File: config.mk
export PLATFORM = ihp-sg13g2
export DESIGN_NAME = ioport_tx
export DESIGN_NICKNAME = d
export VERILOG_FILES = /design/src/rtl/ioport_pkg.sv /design/src/rtl/ioport_tx_fifo.sv /design/src/rtl/ioport_tx.sv
export SDC_FILE = /design/constraint.sdc
export NUM_CORES = 1
export LEC_CHECK = 0
export BUFFER_PORTS_ARGS = -buffer_cell sg13g2_buf_1
export CORE_ASPECT_RATIO = 1.75
export CORE_MARGIN = 20
export CORE_UTILIZATION = 50
export CTS_CLUSTER_DIAMETER = 60
export DETAILED_ROUTE_END_ITERATION = 10
export PLACE_DENSITY = 0.75
export SYNTH_ARGS = -nofsm -noshare
export SYNTH_HDL_FRONTEND = slang
export SYNTH_SLANG_ARGS = --single-unit
File: constraint.sdc
create_clock -name clk -period 2.1 [get_ports clk]
set_input_delay 0.105 -clock clk [delete_from_list [all_inputs] [get_ports clk]]
set_output_delay 0.105 -clock clk [all_outputs]
set_load 0.1 [all_outputs]
File: src/rtl/ioport_pkg.sv
// rtl/ioport_pkg.sv - shared types and constants for the I/O port transmitter
package ioport_pkg;

  localparam int BYTE_W = 8;

  typedef enum logic {
    IDLE,
    SEND
  } ser_state_e;

  // Byte-index width; a one-byte word still needs a 1-bit index.
  function automatic int idx_width(input int n);
    return (n > 1) ? $clog2(n) : 1;
  endfunction

endpackage

File: src/rtl/ioport_tx_fifo.sv
// rtl/ioport_tx_fifo.sv - synchronous word FIFO with zero-latency head
module ioport_tx_fifo #(
  parameter int WIDTH = 32,
  parameter int DEPTH = 2
) (
  input  logic                     clk,
  input  logic                     rst_n,
  input  logic                     push,
  input  logic [WIDTH-1:0]         push_data,
  input  logic                     pop,
  output logic [WIDTH-1:0]         head,
  output logic                     full,
  output logic                     empty,
  output logic [$clog2(DEPTH):0]   count
);

  localparam int PTR_W = $clog2(DEPTH);
  localparam int CNT_W = PTR_W + 1;

  logic [WIDTH-1:0] mem_q [DEPTH];
  logic [PTR_W-1:0] wr_ptr_q, wr_ptr_d;
  logic [PTR_W-1:0] rd_ptr_q, rd_ptr_d;
  logic [CNT_W-1:0] count_q, count_d;
  logic             push_ok, pop_ok;

  assign full    = (count_q == CNT_W'(DEPTH));
  assign empty   = (count_q == '0);
  assign count   = count_q;
  assign head    = mem_q[rd_ptr_q];
  assign push_ok = push && !full;
  assign pop_ok  = pop && !empty;

  // Pointers wrap naturally because DEPTH is a power of two.
  always_comb begin
    wr_ptr_d = wr_ptr_q + PTR_W'(push_ok);
    rd_ptr_d = rd_ptr_q + PTR_W'(pop_ok);
    count_d  = count_q + CNT_W'(push_ok) - CNT_W'(pop_ok);
  end

  always_ff @(posedge clk or negedge rst_n) begin
    if (!rst_n) begin
      wr_ptr_q <= '0;
      rd_ptr_q <= '0;
      count_q  <= '0;
    end else begin
      wr_ptr_q <= wr_ptr_d;
      rd_ptr_q <= rd_ptr_d;
      count_q  <= count_d;
    end
  end

  always_ff @(posedge clk) begin
    if (push_ok) begin
      mem_q[wr_ptr_q] <= push_data;
    end
  end

endmodule

File: src/rtl/ioport_tx.sv
// rtl/ioport_tx.sv - word-to-byte serializer, MSB first, with word FIFO
module ioport_tx
  import ioport_pkg::*;
#(
  parameter int WIDTH_BYTES = 4,
  parameter int FIFO_DEPTH  = 2
) (
  input  logic                          clk,
  input  logic                          rst_n,
  input  logic [WIDTH_BYTES*BYTE_W-1:0] in_data,
  input  logic                          in_valid,
  output logic                          in_ready,
  output logic [BYTE_W-1:0]             out_byte,
  output logic                          out_valid,
  output logic                          out_last,
  input  logic                          out_ready,
  output logic                          busy,
  output logic [15:0]                   words_sent
);

  localparam int WORD_W = WIDTH_BYTES * BYTE_W;
  localparam int IDX_W  = idx_width(WIDTH_BYTES);
  localparam int CNT_W  = $clog2(FIFO_DEPTH) + 1;
  localparam logic [IDX_W-1:0] IDX_TOP = IDX_W'(WIDTH_BYTES - 1);

  logic              fifo_full, fifo_empty, push, pop, load;
  logic [WORD_W-1:0] fifo_head;
  logic [CNT_W-1:0]  fifo_count, count_next;
  logic [IDX_W-1:0]  idx_dec;
  logic [BYTE_W-1:0] dec_byte;

  ser_state_e        state_q, state_d;
  logic [WORD_W-1:0] shreg_q, shreg_d;
  logic [IDX_W-1:0]  idx_q, idx_d;
  logic [BYTE_W-1:0] out_byte_q, out_byte_d;
  logic              out_valid_q, out_valid_d;
  logic              out_last_q, out_last_d;
  logic              busy_q, busy_d;
  logic [15:0]       words_sent_q, words_sent_d;

  // in_ready depends only on the registered occupancy, never on out_ready.
  assign in_ready = !fifo_full;
  assign push     = in_valid && !fifo_full;

  ioport_tx_fifo #(
    .WIDTH (WORD_W),
    .DEPTH (FIFO_DEPTH)
  ) u_fifo (
    .clk       (clk),
    .rst_n     (rst_n),
    .push      (push),
    .push_data (in_data),
    .pop       (pop),
    .head      (fifo_head),
    .full      (fifo_full),
    .empty     (fifo_empty),
    .count     (fifo_count)
  );

  always_comb begin
    idx_dec  = idx_q - 1'b1;
    dec_byte = '0;
    for (int i = 0; i < WIDTH_BYTES; i++) begin
      if (IDX_W'(i) == idx_dec) begin
        dec_byte = shreg_q[i*BYTE_W +: BYTE_W];
      end
    end
  end

  always_comb begin
    state_d      = state_q;
    shreg_d      = shreg_q;
    idx_d        = idx_q;
    out_byte_d   = out_byte_q;
    out_valid_d  = out_valid_q;
    out_last_d   = out_last_q;
    words_sent_d = words_sent_q;
    pop          = 1'b0;
    load         = 1'b0;

    case (state_q)
      IDLE: begin
        load = !fifo_empty;
      end
      SEND: begin
        if (out_ready) begin
          if (idx_q != '0) begin
            idx_d      = idx_dec;
            out_byte_d = dec_byte;
            out_last_d = (idx_dec == '0);
          end else begin
            words_sent_d = words_sent_q + 16'd1;
            if (!fifo_empty) begin
              load = 1'b1;
            end else begin
              state_d     = IDLE;
              out_valid_d = 1'b0;
              out_last_d  = 1'b0;
            end
          end
        end
      end
      default: begin
        state_d     = IDLE;
        out_valid_d = 1'b0;
        out_last_d  = 1'b0;
      end
    endcase

    // A load on the last-byte handshake gives back-to-back words with no bubble.
    if (load) begin
      pop         = 1'b1;
      shreg_d     = fifo_head;
      idx_d       = IDX_TOP;
      state_d     = SEND;
      out_valid_d = 1'b1;
      out_byte_d  = fifo_head[WORD_W-1 -: BYTE_W];
      out_last_d  = (WIDTH_BYTES == 1);
    end

    count_next = fifo_count + CNT_W'(push) - CNT_W'(pop);
    busy_d     = (state_d == SEND) || (count_next != '0);
  end

  always_ff @(posedge clk or negedge rst_n) begin
    if (!rst_n) begin
      state_q      <= IDLE;
      shreg_q      <= '0;
      idx_q        <= '0;
      out_byte_q   <= '0;
      out_valid_q  <= 1'b0;
      out_last_q   <= 1'b0;
      busy_q       <= 1'b0;
      words_sent_q <= '0;
    end else begin
      state_q      <= state_d;
      shreg_q      <= shreg_d;
      idx_q        <= idx_d;
      out_byte_q   <= out_byte_d;
      out_valid_q  <= out_valid_d;
      out_last_q   <= out_last_d;
      busy_q       <= busy_d;
      words_sent_q <= words_sent_d;
    end
  end

  assign out_byte   = out_byte_q;
  assign out_valid  = out_valid_q;
  assign out_last   = out_last_q;
  assign busy       = busy_q;
  assign words_sent = words_sent_q;

endmodule

-- Yosys cells after proc, flatten, opt, wreduce, memory -nomap -nowiden
Memories as Yosys holds them, arrays and structs flattened.
Cells that the tools add are included.
- register bits after elaboration: 66
- latch bits: 0
- RAM bits: 64
- ROM bits: 0
- input bits: 36
- output and inout bits: 28
- memories: 1
- memory list (name ; depth ; bits a word ; read ports ; clocked after memory_dff ; write ports ; RTL line ; text):
    u_fifo.mem_q ; 2 ; 32 ; 1 ; 0 ; 1 ; ioport_tx_fifo.sv:20 ; logic [WIDTH-1:0] mem_q [DEPTH];
- add/sub/neg operators: 8
- multipliers: 0
- div/mod/pow operators: 0
- $lt $le $gt $ge: 0
- equal/unequal tests: 5
- shifts and indexed selects: 0
- multiplexer cells: 32
- bitwise operators: 2
- reduce and logical (&&, ||, !) cells: 19
- operator list (kind ; number):
    8-bit 2-to-1 mux ; 8
    1-bit 2-to-1 mux ; 19
    16-bit by 1-bit adder with 16-bit output, second input constant ; 1
    2-bit nonzero test ; 6
    3-bit AND reduction ; 3
    2-bit 2-to-1 mux ; 4
    2-bit by 1-bit adder with 2-bit output ; 2
    2-bit equality test, first input constant ; 2
    2-bit logical NOT ; 2
    4-bit AND reduction ; 1
    2-bit by 1-bit subtractor with 2-bit output ; 2
    1-bit logical AND ; 3
    3-bit nonzero test ; 1
    1-bit adder ; 2
    1-bit by 2-bit equality test with 1-bit output, first input constant ; 1
    2-bit equality test, second input constant ; 1
    1-bit logical NOT ; 2
    2-bit != test, second input constant ; 1
    1-bit inverter ; 2
    1-bit one-hot mux with 2 select lines ; 1
    2-bit by 1-bit subtractor with 2-bit output, second input constant ; 1
    1-bit logical OR ; 1

-- Longest topological paths before layout
Gate-level depths: netlist (run 1).
- depth in word-level cells: 10
- gate-level depth with buffers: 7

-- By module
A second synthesis (run 1) with hierarchy kept.
- cell total of the unflattened synthesis: 395
- area, all modules: 10704.9 um^2
- modules (own cells, without submodules) (module ; times used ; cells each ; area each (um^2) ; sequential area each (um^2)):
    ioport_tx_fifo ; 1 ; 196 ; 5465.0 ; 3331.2
    ioport_tx ; 1 ; 199 ; 5239.9 ; 3037.3

-- Least setup slack after synthesis (run 1)
Ideal clock, no wire load.
- path type: flip-flop to flip-flop
- start: register words_sent_q[5], in the netlist words_sent[5]
- end: register words_sent_q[13], in the netlist words_sent[13]
- setup time: 0.138 ns
- arrival: 1.234 ns
- data required time: 1.962 ns
- path slack: 0.728 ns
- stages on the path, launching flop included: 6
- clock period less this slack: 1.372 ns
- cell sequence: dfrbpq_1 and4_1 and3_1 buf_1 nand4_1 xnor2_1
- cells in the longest elaborated chain, start to end: 1
- ends and longest elaborated chain (element ; RTL line ; text):
    from (decl) ; ioport_tx.sv:39 ; logic [15:0] words_sent_q, words_sent_d;
    from (signal assigned) ; ioport_tx.sv:143 ; words_sent_q <= words_sent_d;
    16-bit by 1-bit adder with 16-bit output ; ioport_tx.sv:92 ; words_sent_d = words_sent_q + 16'd1;
Every way passes these cells.
A chain may end at the register's enable or synchronous reset.

-- Final worst setup path (run 1)
- start: register state_q
- end: register out_byte_q[5], in the netlist out_byte[5]
- cells in the longest elaborated chain, start to end: 4
- elaborated cells on any way between the ends: 7
- ends and longest elaborated chain (element ; RTL line ; text):
    from (decl) ; ioport_tx.sv:32 ; ser_state_e state_q, state_d;
    from (signal assigned) ; ioport_tx.sv:136 ; state_q <= state_d;
    1-bit inverter ; ioport_tx.sv:81 ; case (state_q)
    1-bit one-hot mux with 2 select lines ; ioport_tx.sv:81 ;
    2-bit nonzero test (no line) ; n/a ;
    3-bit AND reduction (no line) ; n/a ;
    to (signal assigned) ; ioport_tx.sv:139 ; out_byte_q <= out_byte_d;
    to (decl) ; ioport_tx.sv:35 ; logic [BYTE_W-1:0] out_byte_q, out_byte_d;
Several ways; a longest one is shown, not always the timed one.

==> results.md, run 1 <==
- Worst-path clk slew: 0.02 ns
- Pins over their fanout limit: 1
- HPWL after DPL: 13100 um
- TritonCTS clock tree: done
- Setup Fix Bufs, Post-CTS: 0
- Area leader, netlist: dfrbpq_1
- Largest net degree at the start of global routing: 17
- DR vias/cell: 5.69
- Post-route ant nets: 0
- Status: complete, but fails checks
- Finished Cell Area: 0.0134 mm^2
- Fin crit share: 0.686
- F_max: 694 MHz
- Final hold viol count: 0
- PwrDens: 842 mW/mm^2
- CTS Sinks: 130
- DRC: 0
- Post-synth cell types: 30
- Antenna violations before repair: 0
- CP peak stage delay: 0.30 ns
- Max_slew headroom: 0.793
- Avg Cell Area, Syn: 23.8 um^2
- Tmin final: 1.44 ns
- Final Wtd Congestion: 0.493
- Leak: 0.577 uW
- CP required: 2.34 ns
- Rows: 50
- Slowest CP cell: and3_1
- Worst setup SP type: flop
- Number of global-route vias before repair: 4020
- # Max-Cap Violations: 0
- Per-cell routed wire length: 25.9 um
- Kind of critical path: flop to flop
- Total GRT Usage: 0.0697
- Gr ovfl total: 0
- Fin. max-slew vios: 0
- Share of cells above drive strength 1: 0.0897
- H-Tree Depth: 5
- WP data arrival: 1.68 ns
- # port buffers: 63
- Comb pwr share: 0.252
- Yosys reg bits: 130
- Std-Cell Core Area: 0.0208 mm^2
- Total wire length: 17400 um
- Number of fill cells: 926
- Die H: 233 um
- Actual slew at the worst max-slew pin: 0.519 ns
- Switching Fraction: 0.247
- Hold WC Path Type: input pin to flop
- Initial DRC count: 117
- Post-route setup TNS: 0 ns
- Syn. warnings: 1
- Clock Skew: 0.00674 ns
- Initial Util: 0.511
- Sw power: 2800 uW
- CP delay by family, top: buffers and inverters
- Failing checks: max-fanout violations
- Crit-path cells: buf_1 -> o21ai_1 -> and3_1 -> buf_1 -> mux2_1 -> mux2_1
- Clk root buf: buf_8
- Endpoints failing setup: 0
- Top cells by area, synth: dfrbpq_1, mux2_1, o21ai_1
- Register share of total power: 0.470
- Placed instance area: 0.0114 mm^2
- Crit end category: flop
- Clock Path Buffers: 3
- P_int: 8520 uW
- Crit-path max FO: 8
- Yosys top cell area share: 0.600
- Most common cell after layout, fill and taps aside: dfrbpq_1
- ANT cells: 0
- Post-Layout Cell Count: 669
- Worst skew pair latency: 0.36 ns
- Total number of vias: 3808
- Syn Inst Count: 446
- Synthesized area: 0.0106 mm^2
- Die footprint: 0.0349 mm^2
- DP Cell Count: 584
- Layout area overhead: 26.7%
- DRT Pass-1 Iters: 4
- First-pass GRT wire length: 27300 um
- Ports: 64
- N_taps: 0
- Sequential area share after synthesis: 0.600
- RSZ-0062 raised after global routing: false
- DIE WIDTH: 150 um
- Most frequent cells in the layout: dfrbpq_1, buf_1, mux2_1
- Clock group share of total power: 0.277
- PostCTS Resize Cnt: 0
- Peak VDD IR: 5830 uV
- Total CTS buffers: 49
- Nets: 705
- CP bufs+invs: 2
flip-flops by register name, indices dropped and copies added, names as in the netlist:
name,count
u_fifo.mem_q,64
shreg_q,32
words_sent,16
out_byte,8
idx_q,2
u_fifo.count,2
busy,1
out_last,1
out_valid,1
state_q,1
u_fifo.rd_ptr_q,1
u_fifo.wr_ptr_q,1
metal layers:
layer | track usage | routed length (um)
Metal3 | 0.0985 | 6830
Metal2 | 0.189 | 10400
Metal4 | 0 | 83
Metal5 | 0 | 0
through the flow:
stage | worst slack [ns] | hold WS [ns] | utilization | total power (uW)
after detailed placement | 0.682 | 0.272 | 0.547 | 8190
final | 0.659 | 0.0509 | 0.647 | 11300
after global routing | 0.579 | 0.0524 | 0.647 | 11800
after floorplan | 0.728 | 0.202 | - | 7710
after global placement | 0.768 | 0.271 | 0.547 | 8070
after CTS | 0.658 | 0.0298 | 0.647 | 11400
power groups by stage:
stage	combinational, uW	sequential (uW)	clock [uW]
finish	2860	5330	3140
global route	3090	5420	3280
CTS	2880	5340	3160
detailed placement	2820	5360	0
global placement	2760	5310	0
floorplan	2120	5590	0
synth_stat cells:
| master | count |
|---|---|
| a21oi_1 | 28 |
| a22oi_1 | 2 |
| and2_1 | 2 |
| and3_1 | 4 |
| and4_1 | 1 |
| buf_1 | 7 |
| buf_16 | 2 |
| buf_2 | 13 |
| buf_4 | 3 |
| buf_8 | 8 |
| dfrbpq_1 | 130 |
| inv_1 | 4 |
| mux2_1 | 97 |
| mux4_1 | 8 |
| nand2_1 | 33 |
| nand2_2 | 1 |
| nand2b_1 | 1 |
| nand2b_2 | 1 |
| nand3_1 | 8 |
| nand4_1 | 5 |
| nor2_1 | 3 |
| nor2_2 | 2 |
| nor2b_1 | 25 |
| nor3_1 | 1 |
| nor3_2 | 1 |
| o21ai_1 | 34 |
| or2_1 | 2 |
| tiehi | 1 |
| xnor2_1 | 16 |
| xor2_1 | 3 |
worst paths after layout:
kind / from / slack [ns] / endpoint / depth (start not counted)
min in group asynchronous: rst_n / 0.36 / words_sent[15]$_DFFE_PN0P_ / 2
hold / removal: out_ready / 0.05 / idx_q[0]$_DFFE_PN0P_ / 3
setup reg to reg: state_q$_DFF_PN0_ / 0.66 / out_byte[5]$_DFFE_PN0P_ / 6
max in group asynchronous: rst_n / 1.09 / shreg_q[9]$_DFFE_PN0P_ / 5
setup / recovery: state_q$_DFF_PN0_ / 0.66 / out_byte[5]$_DFFE_PN0P_ / 6
hold reg to reg: words_sent[15]$_DFFE_PN0P_ / 0.28 / words_sent[15]$_DFFE_PN0P_ / 1
repair_timing:
action,in CTS,in global routing
setup endpoints to repair,0,0
endpoints found under the hold margin,68,0
hold buffers,34,0
cell families (layout without fill, tap and decap cells):
logic type / Yosys count / in the layout / share of synthesized area
DFF: 130 / 130 / 0.600
muxes: 105 / 105 / 0.195
and+or+nand+nor: 90 / 90 / 0.0752
AOI/OAI and AO/OA: 64 / 64 / 0.0550
buffers and inverters: 37 / 197 / 0.0484
xor gates and xnor gates: 19 / 19 / 0.0260
other: 1 / 64 / 0.000684
worst register-to-register path, stage by stage, from the launching register on:
cell      delay (ns)
dfrbpq_1        0.20
buf_1           0.14
o21ai_1         0.11
and3_1          0.30
buf_1           0.25
mux2_1          0.21
mux2_1          0.11
area by class of cell:
cell class | instances | area, um^2 | area share
clock inverter | 2 | 10.9 | 0.000810
sequential | 130 | 6370 | 0.474
tie | 64 | 464 | 0.0346
clock buffer | 49 | 1500 | 0.112
inverter | 4 | 21.8 | 0.00162
timing repair buffer | 142 | 1350 | 0.100
multi-input combinational | 278 | 3720 | 0.277
Note: power is estimated with default switching activity, not from simulation.
==> run 2: changes to the inputs <==
clock period = 1.45 ns   (was 2.1 ns; I/O delays follow)
==> results.md, run 2 (synthesized netlist as in run 1, its figures left out) <==
- Status: complete, but fails checks
- Failing checks: max-fanout violations
- Clock Path Buffers: 3
- Post-route setup TNS: 0 ns
- Clk root buf: buf_8
- Largest Register: u_fifo.mem_q
- Switching Fraction: 0.247
- Endpoints failing setup: 0
- DRT Pass-1 Iters: 4
- R2r worst-path depth: 5
- Antenna violations before repair: 0
- Fin. max-slew vios: 0
- Worst-path clk slew: 0.02 ns
- P_int: 12400 uW
- HPWL after DPL: 13600 um
- Total wire length: 17500 um
- Register share of total power: 0.467
- Hold WC Path Type: input pin to flop
- Pins over their fanout limit: 1
- Crit-path max FO: 8
- Final Wtd Congestion: 0.491
- CP required: 1.68 ns
- Post-route ant nets: 0
- Peak VDD IR: 16700 uV
- Hold Crit Depth: 3
- Die H: 233 um
- Setup Fix Bufs, Post-CTS: 0
- # Max-Cap Violations: 0
- Fin crit share: 0.878
- Gr ovfl total: 0
- Final hold viol count: 0
- Share of cells above drive strength 1: 0.102
- Total GRT Usage: 0.0712
- Std-Cell Core Area: 0.0208 mm^2
- Die footprint: 0.0349 mm^2
- Actual slew at the worst max-slew pin: 0.438 ns
- Area of the multi-input gates: 0.00372 mm^2
- Number of fill cells: 904
- HP Start: out_ready
- Number of global-route vias before repair: 4130
- TritonCTS clock tree: done
- H-Tree Depth: 5
- DR vias/cell: 5.69
- ANT cells: 0
- Clock group share of total power: 0.276
- Most frequent cells in the layout: dfrbpq_1, buf_1, mux2_1
- Critical R2R Capture: shreg_q[22]$_DFFE_PN0P_
- PostCTS Resize Cnt: 0
- Max FFs per register: 64
- Rows: 50
- Initial DRC count: 153
- Largest net degree at the start of global routing: 17
- Nets: 711
- Leak: 0.576 uW
- Initial Util: 0.511
- Hold WS: 0.0218 ns
- CTS Sinks: 130
- DIE WIDTH: 150 um
- DRC: 0
- Crit end category: flop
- Per-cell routed wire length: 26.0 um
- Most common cell after layout, fill and taps aside: dfrbpq_1
- RSZ-0062 raised after global routing: false
- Sw power: 4070 uW
- Tmin final: 1.27 ns
- Reg-to-Reg Start: idx_q[0]$_DFFE_PN0P_
- # port buffers: 63
- Worst setup SP type: flop
- Kind of critical path: flop to flop
- Worst skew pair latency: 0.36 ns
- Hold path endpoint: idx_q[0]$_DFFE_PN0P_
- F_max: 786 MHz
- Total CTS buffers: 49
- Total number of vias: 3843
- Comb pwr share: 0.257
- Ports: 64
- First-pass GRT wire length: 28100 um
- Storage element area: 0.00637 mm^2
- Clock Skew: 0.00563 ns
- PwrDens: 1220 mW/mm^2
- WP data arrival: 1.50 ns
- Reg-to-reg setup timing slack: 0.18 ns
- Hold-fix buffers, CTS: 33
- N_taps: 0
- Max_slew headroom: 0.825
- Layout area overhead: 27.8%
==> run 2: worst max path at each step <==
stage / end / slack, ns / cells past startpoint / startpoint
finish: shreg_q[22]$_DFFE_PN0P_ / 0.18 / 5 / idx_q[0]$_DFFE_PN0P_
global route: shreg_q[22]$_DFFE_PN0P_ / 0.05 / 5 / idx_q[0]$_DFFE_PN0P_
CTS: shreg_q[22]$_DFFE_PN0P_ / 0.18 / 5 / idx_q[0]$_DFFE_PN0P_
detailed placement: shreg_q[22]$_DFFE_PN0P_ / 0.22 / 5 / idx_q[0]$_DFFE_PN0P_
global placement: u_fifo.mem_q[1][19]$_DFFE_PP_ / 0.28 / 5 / u_fifo.count[0]$_DFF_PN0_
floorplan: words_sent[13]$_DFFE_PN0P_ / 0.08 / 5 / words_sent[5]$_DFFE_PN0P_
==> run 2: final cells by class <==
type | instances | share of cell area
clock inverter | 2 | 0.000803
inverter | 4 | 0.00161
tie | 64 | 0.0342
sequential | 130 | 0.470
clock buffer | 49 | 0.111
multi-input combinational | 278 | 0.275
timing repair buffer | 148 | 0.108
==> run 2: stage by stage <==
stage	instances	worst slack (ns)	power [uW]	cell area (um^2)	util
finish	675	0.177	16500	13600	0.653
global route	675	0.0499	17200	13600	0.653
CTS	675	0.184	16600	13600	0.653
detailed placement	591	0.221	12000	11500	0.554
global placement	590	0.282	11800	11500	0.554
floorplan	509	0.0782	11200	11100	-
==> run 2: worst max-delay path: stages, from the launching register on <==
cell and delay, ns:
dfrbpq_1 0.24, o21ai_1 0.18, nand3_1 0.21, buf_1 0.20, buf_1 0.17, o21ai_1 0.13
==> run 2: power by group through the flow <==
stage	clock, uW	combinational (uW)	sequential (uW)
6_report	4550	4240	7720
5_1_grt	4760	4580	7870
4_1_cts	4580	4270	7740
3_5_place_dp	0	4190	7770
3_3_place_gp	0	4080	7710
2_1_floorplan	0	3070	8090
==> run 2: per-layer routing <==
metal | track usage | wire length (um) | up-vias
Metal1 | - | - | 2074
Metal2 | 0.195 | 10400 | 1724
Metal3 | 0.0995 | 6880 | 45
Metal4 | 0 | 229 | 0
Metal5 | 0 | 0 | -
==> run 3: changes to the inputs <==
clock period = 1.6 ns   (was 1.45 ns; I/O delays follow)
==> results.md, run 3 (synthesized netlist as in run 1, its figures left out) <==
- Initial Util: 0.511
- Die footprint: 0.0349 mm^2
- CTS Sinks: 130
- Crit-path cells: nand2b_2 -> nand3_1 -> buf_1 -> buf_1 -> mux2_1
- Leak: 0.573 uW
- Worst skew pair latency: 0.37 ns
- Gr ovfl total: 0
- Final Wtd Congestion: 0.497
- Peak VDD IR: 16500 uV
- Total GRT Usage: 0.0708
- Clk root buf: buf_8
- Post-route setup TNS: 0 ns
- DR vias/cell: 5.72
- N_taps: 0
- F_max: 761 MHz
- Max FFs per register: 64
- Pins over their fanout limit: 1
- Max_slew headroom: 0.825
- HPWL after DPL: 13500 um
- Crit-path max FO: 8
- Tot Pwr: 15000 uW
- H-Tree Depth: 5
- Final hold viol count: 0
- Per-cell routed wire length: 26.0 um
- Worst setup SP type: flop
- Clock Skew: 0.0200 ns
- TritonCTS clock tree: done
- Total number of vias: 3857
- WP data arrival: 1.56 ns
- DIE WIDTH: 150 um
- Kind of critical path: flop to flop
- Rows: 50
- DRC: 0
- Fin. max-slew vios: 0
- Crit-path most repeated cell: buf_1
- Share of cells above drive strength 1: 0.0950
- Total wire length: 17500 um
- Metal4 WL: 564 um
- Fin crit share: 0.822
- Std-Cell Core Area: 0.0208 mm^2
- Nets: 710
- Most common cell after layout, fill and taps aside: dfrbpq_1
- Number of fill cells: 926
- Worst-path clk slew: 0.02 ns
- Status: complete, but fails checks
- # Max-Cap Violations: 0
- Layout area overhead: 27.6%
- First-pass GRT wire length: 27700 um
- DRT Pass-1 Iters: 4
- PostCTS Resize Cnt: 0
- Ports: 64
- Slowest CP cell: buf_1
- Post-route ant nets: 0
- RSZ-0062 raised after global routing: false
- CP bufs+invs: 2
- DP Cell Count: 590
- Most frequent cells in the layout: dfrbpq_1, buf_1, mux2_1
- Metal3 wire len: 6710 um
- PwrDens: 1110 mW/mm^2
- CP delay by family, top: buffers and inverters
- ANT cells: 0
- Initial DRC count: 142
- Setup Fix Bufs, Post-CTS: 0
- Die H: 233 um
- Actual slew at the worst max-slew pin: 0.438 ns
- Number of global-route vias before repair: 4051
- Hold WS: 0.0267 ns
- Post-Layout Cell Count: 674
- CP required: 1.85 ns
- Largest net degree at the start of global routing: 17
- Hold WC Path Type: input pin to flop
- CP peak stage delay: 0.28 ns
- Antenna violations before repair: 0
- Crit end category: flop
- Tmin final: 1.31 ns
- Clock Path Buffers: 3
- # port buffers: 63
- Total CTS buffers: 49
- Placed instance area: 0.0115 mm^2
- Wire length on Metal2: 10300 um
- Endpoints failing setup: 0
- Finished Cell Area: 0.0135 mm^2
- Failing checks: max-fanout violations
- Hold-fix buffers, CTS: 33
- Largest Register: u_fifo.mem_q
run 3: per-layer routing:
metal	share of wire	track usage
Metal2	0.59	0.195
Metal3	0.38	0.0972
Metal4	0.032	0.00116
Metal5	0	0
run 3: cell type report:
| cell class | count | area (um^2) | area share |
|---|---|---|---|
| Sequential cell | 130 | 6370 | 0.470 |
| Timing Repair Buffer | 147 | 1450 | 0.107 |
| Inverter | 4 | 21.8 | 0.00161 |
| Multi-Input combinational cell | 278 | 3720 | 0.275 |
| Tie cell | 64 | 464 | 0.0343 |
| Clock buffer | 49 | 1500 | 0.111 |
| Clock inverter | 2 | 10.9 | 0.000804 |
run 3: final timing paths:
kind | start | endpoint | slack (ns) | cells past startpoint
worst max-delay path | u_fifo.count[0]$_DFF_PN0_ | u_fifo.mem_q[1][21]$_DFFE_PP_ | 0.29 | 5
worst min-delay path | out_ready | idx_q[0]$_DFFE_PN0P_ | 0.03 | 3
worst max register to register | u_fifo.count[0]$_DFF_PN0_ | u_fifo.mem_q[1][21]$_DFFE_PP_ | 0.29 | 5
worst min register to register | shreg_q[12]$_DFFE_PN0P_ | shreg_q[12]$_DFFE_PN0P_ | 0.28 | 2
max in group asynchronous | rst_n | idx_q[1]$_DFFE_PN0P_ | 1.06 | 3
min in group asynchronous | rst_n | words_sent[15]$_DFFE_PN0P_ | 0.06 | 1
run 3: power by group:
group	total [uW]	internal, uW	switching (uW)
Clock	4130	2960	1160
Combinational	3850	1900	1940
Sequential	7010	6410	597
Total	15000	11300	3710
run 3: stage by stage:
step / utilization / worst slack, ns
finish: 0.652 / 0.285
detailed placement: 0.553 / 0.263
CTS: 0.652 / 0.245
global route: 0.652 / 0.160
floorplan: - / 0.228
global placement: 0.553 / 0.290
run 3: worst reg2reg max path, delay by kind of cell (launching register included):
| family | cells | stage delay [ns] |
|---|---|---|
| flip-flops | 1 | 0.21 |
| buffers and inverters | 2 | 0.52 |
| AND/OR/NAND/NOR | 2 | 0.25 |
| multiplexers | 1 | 0.22 |
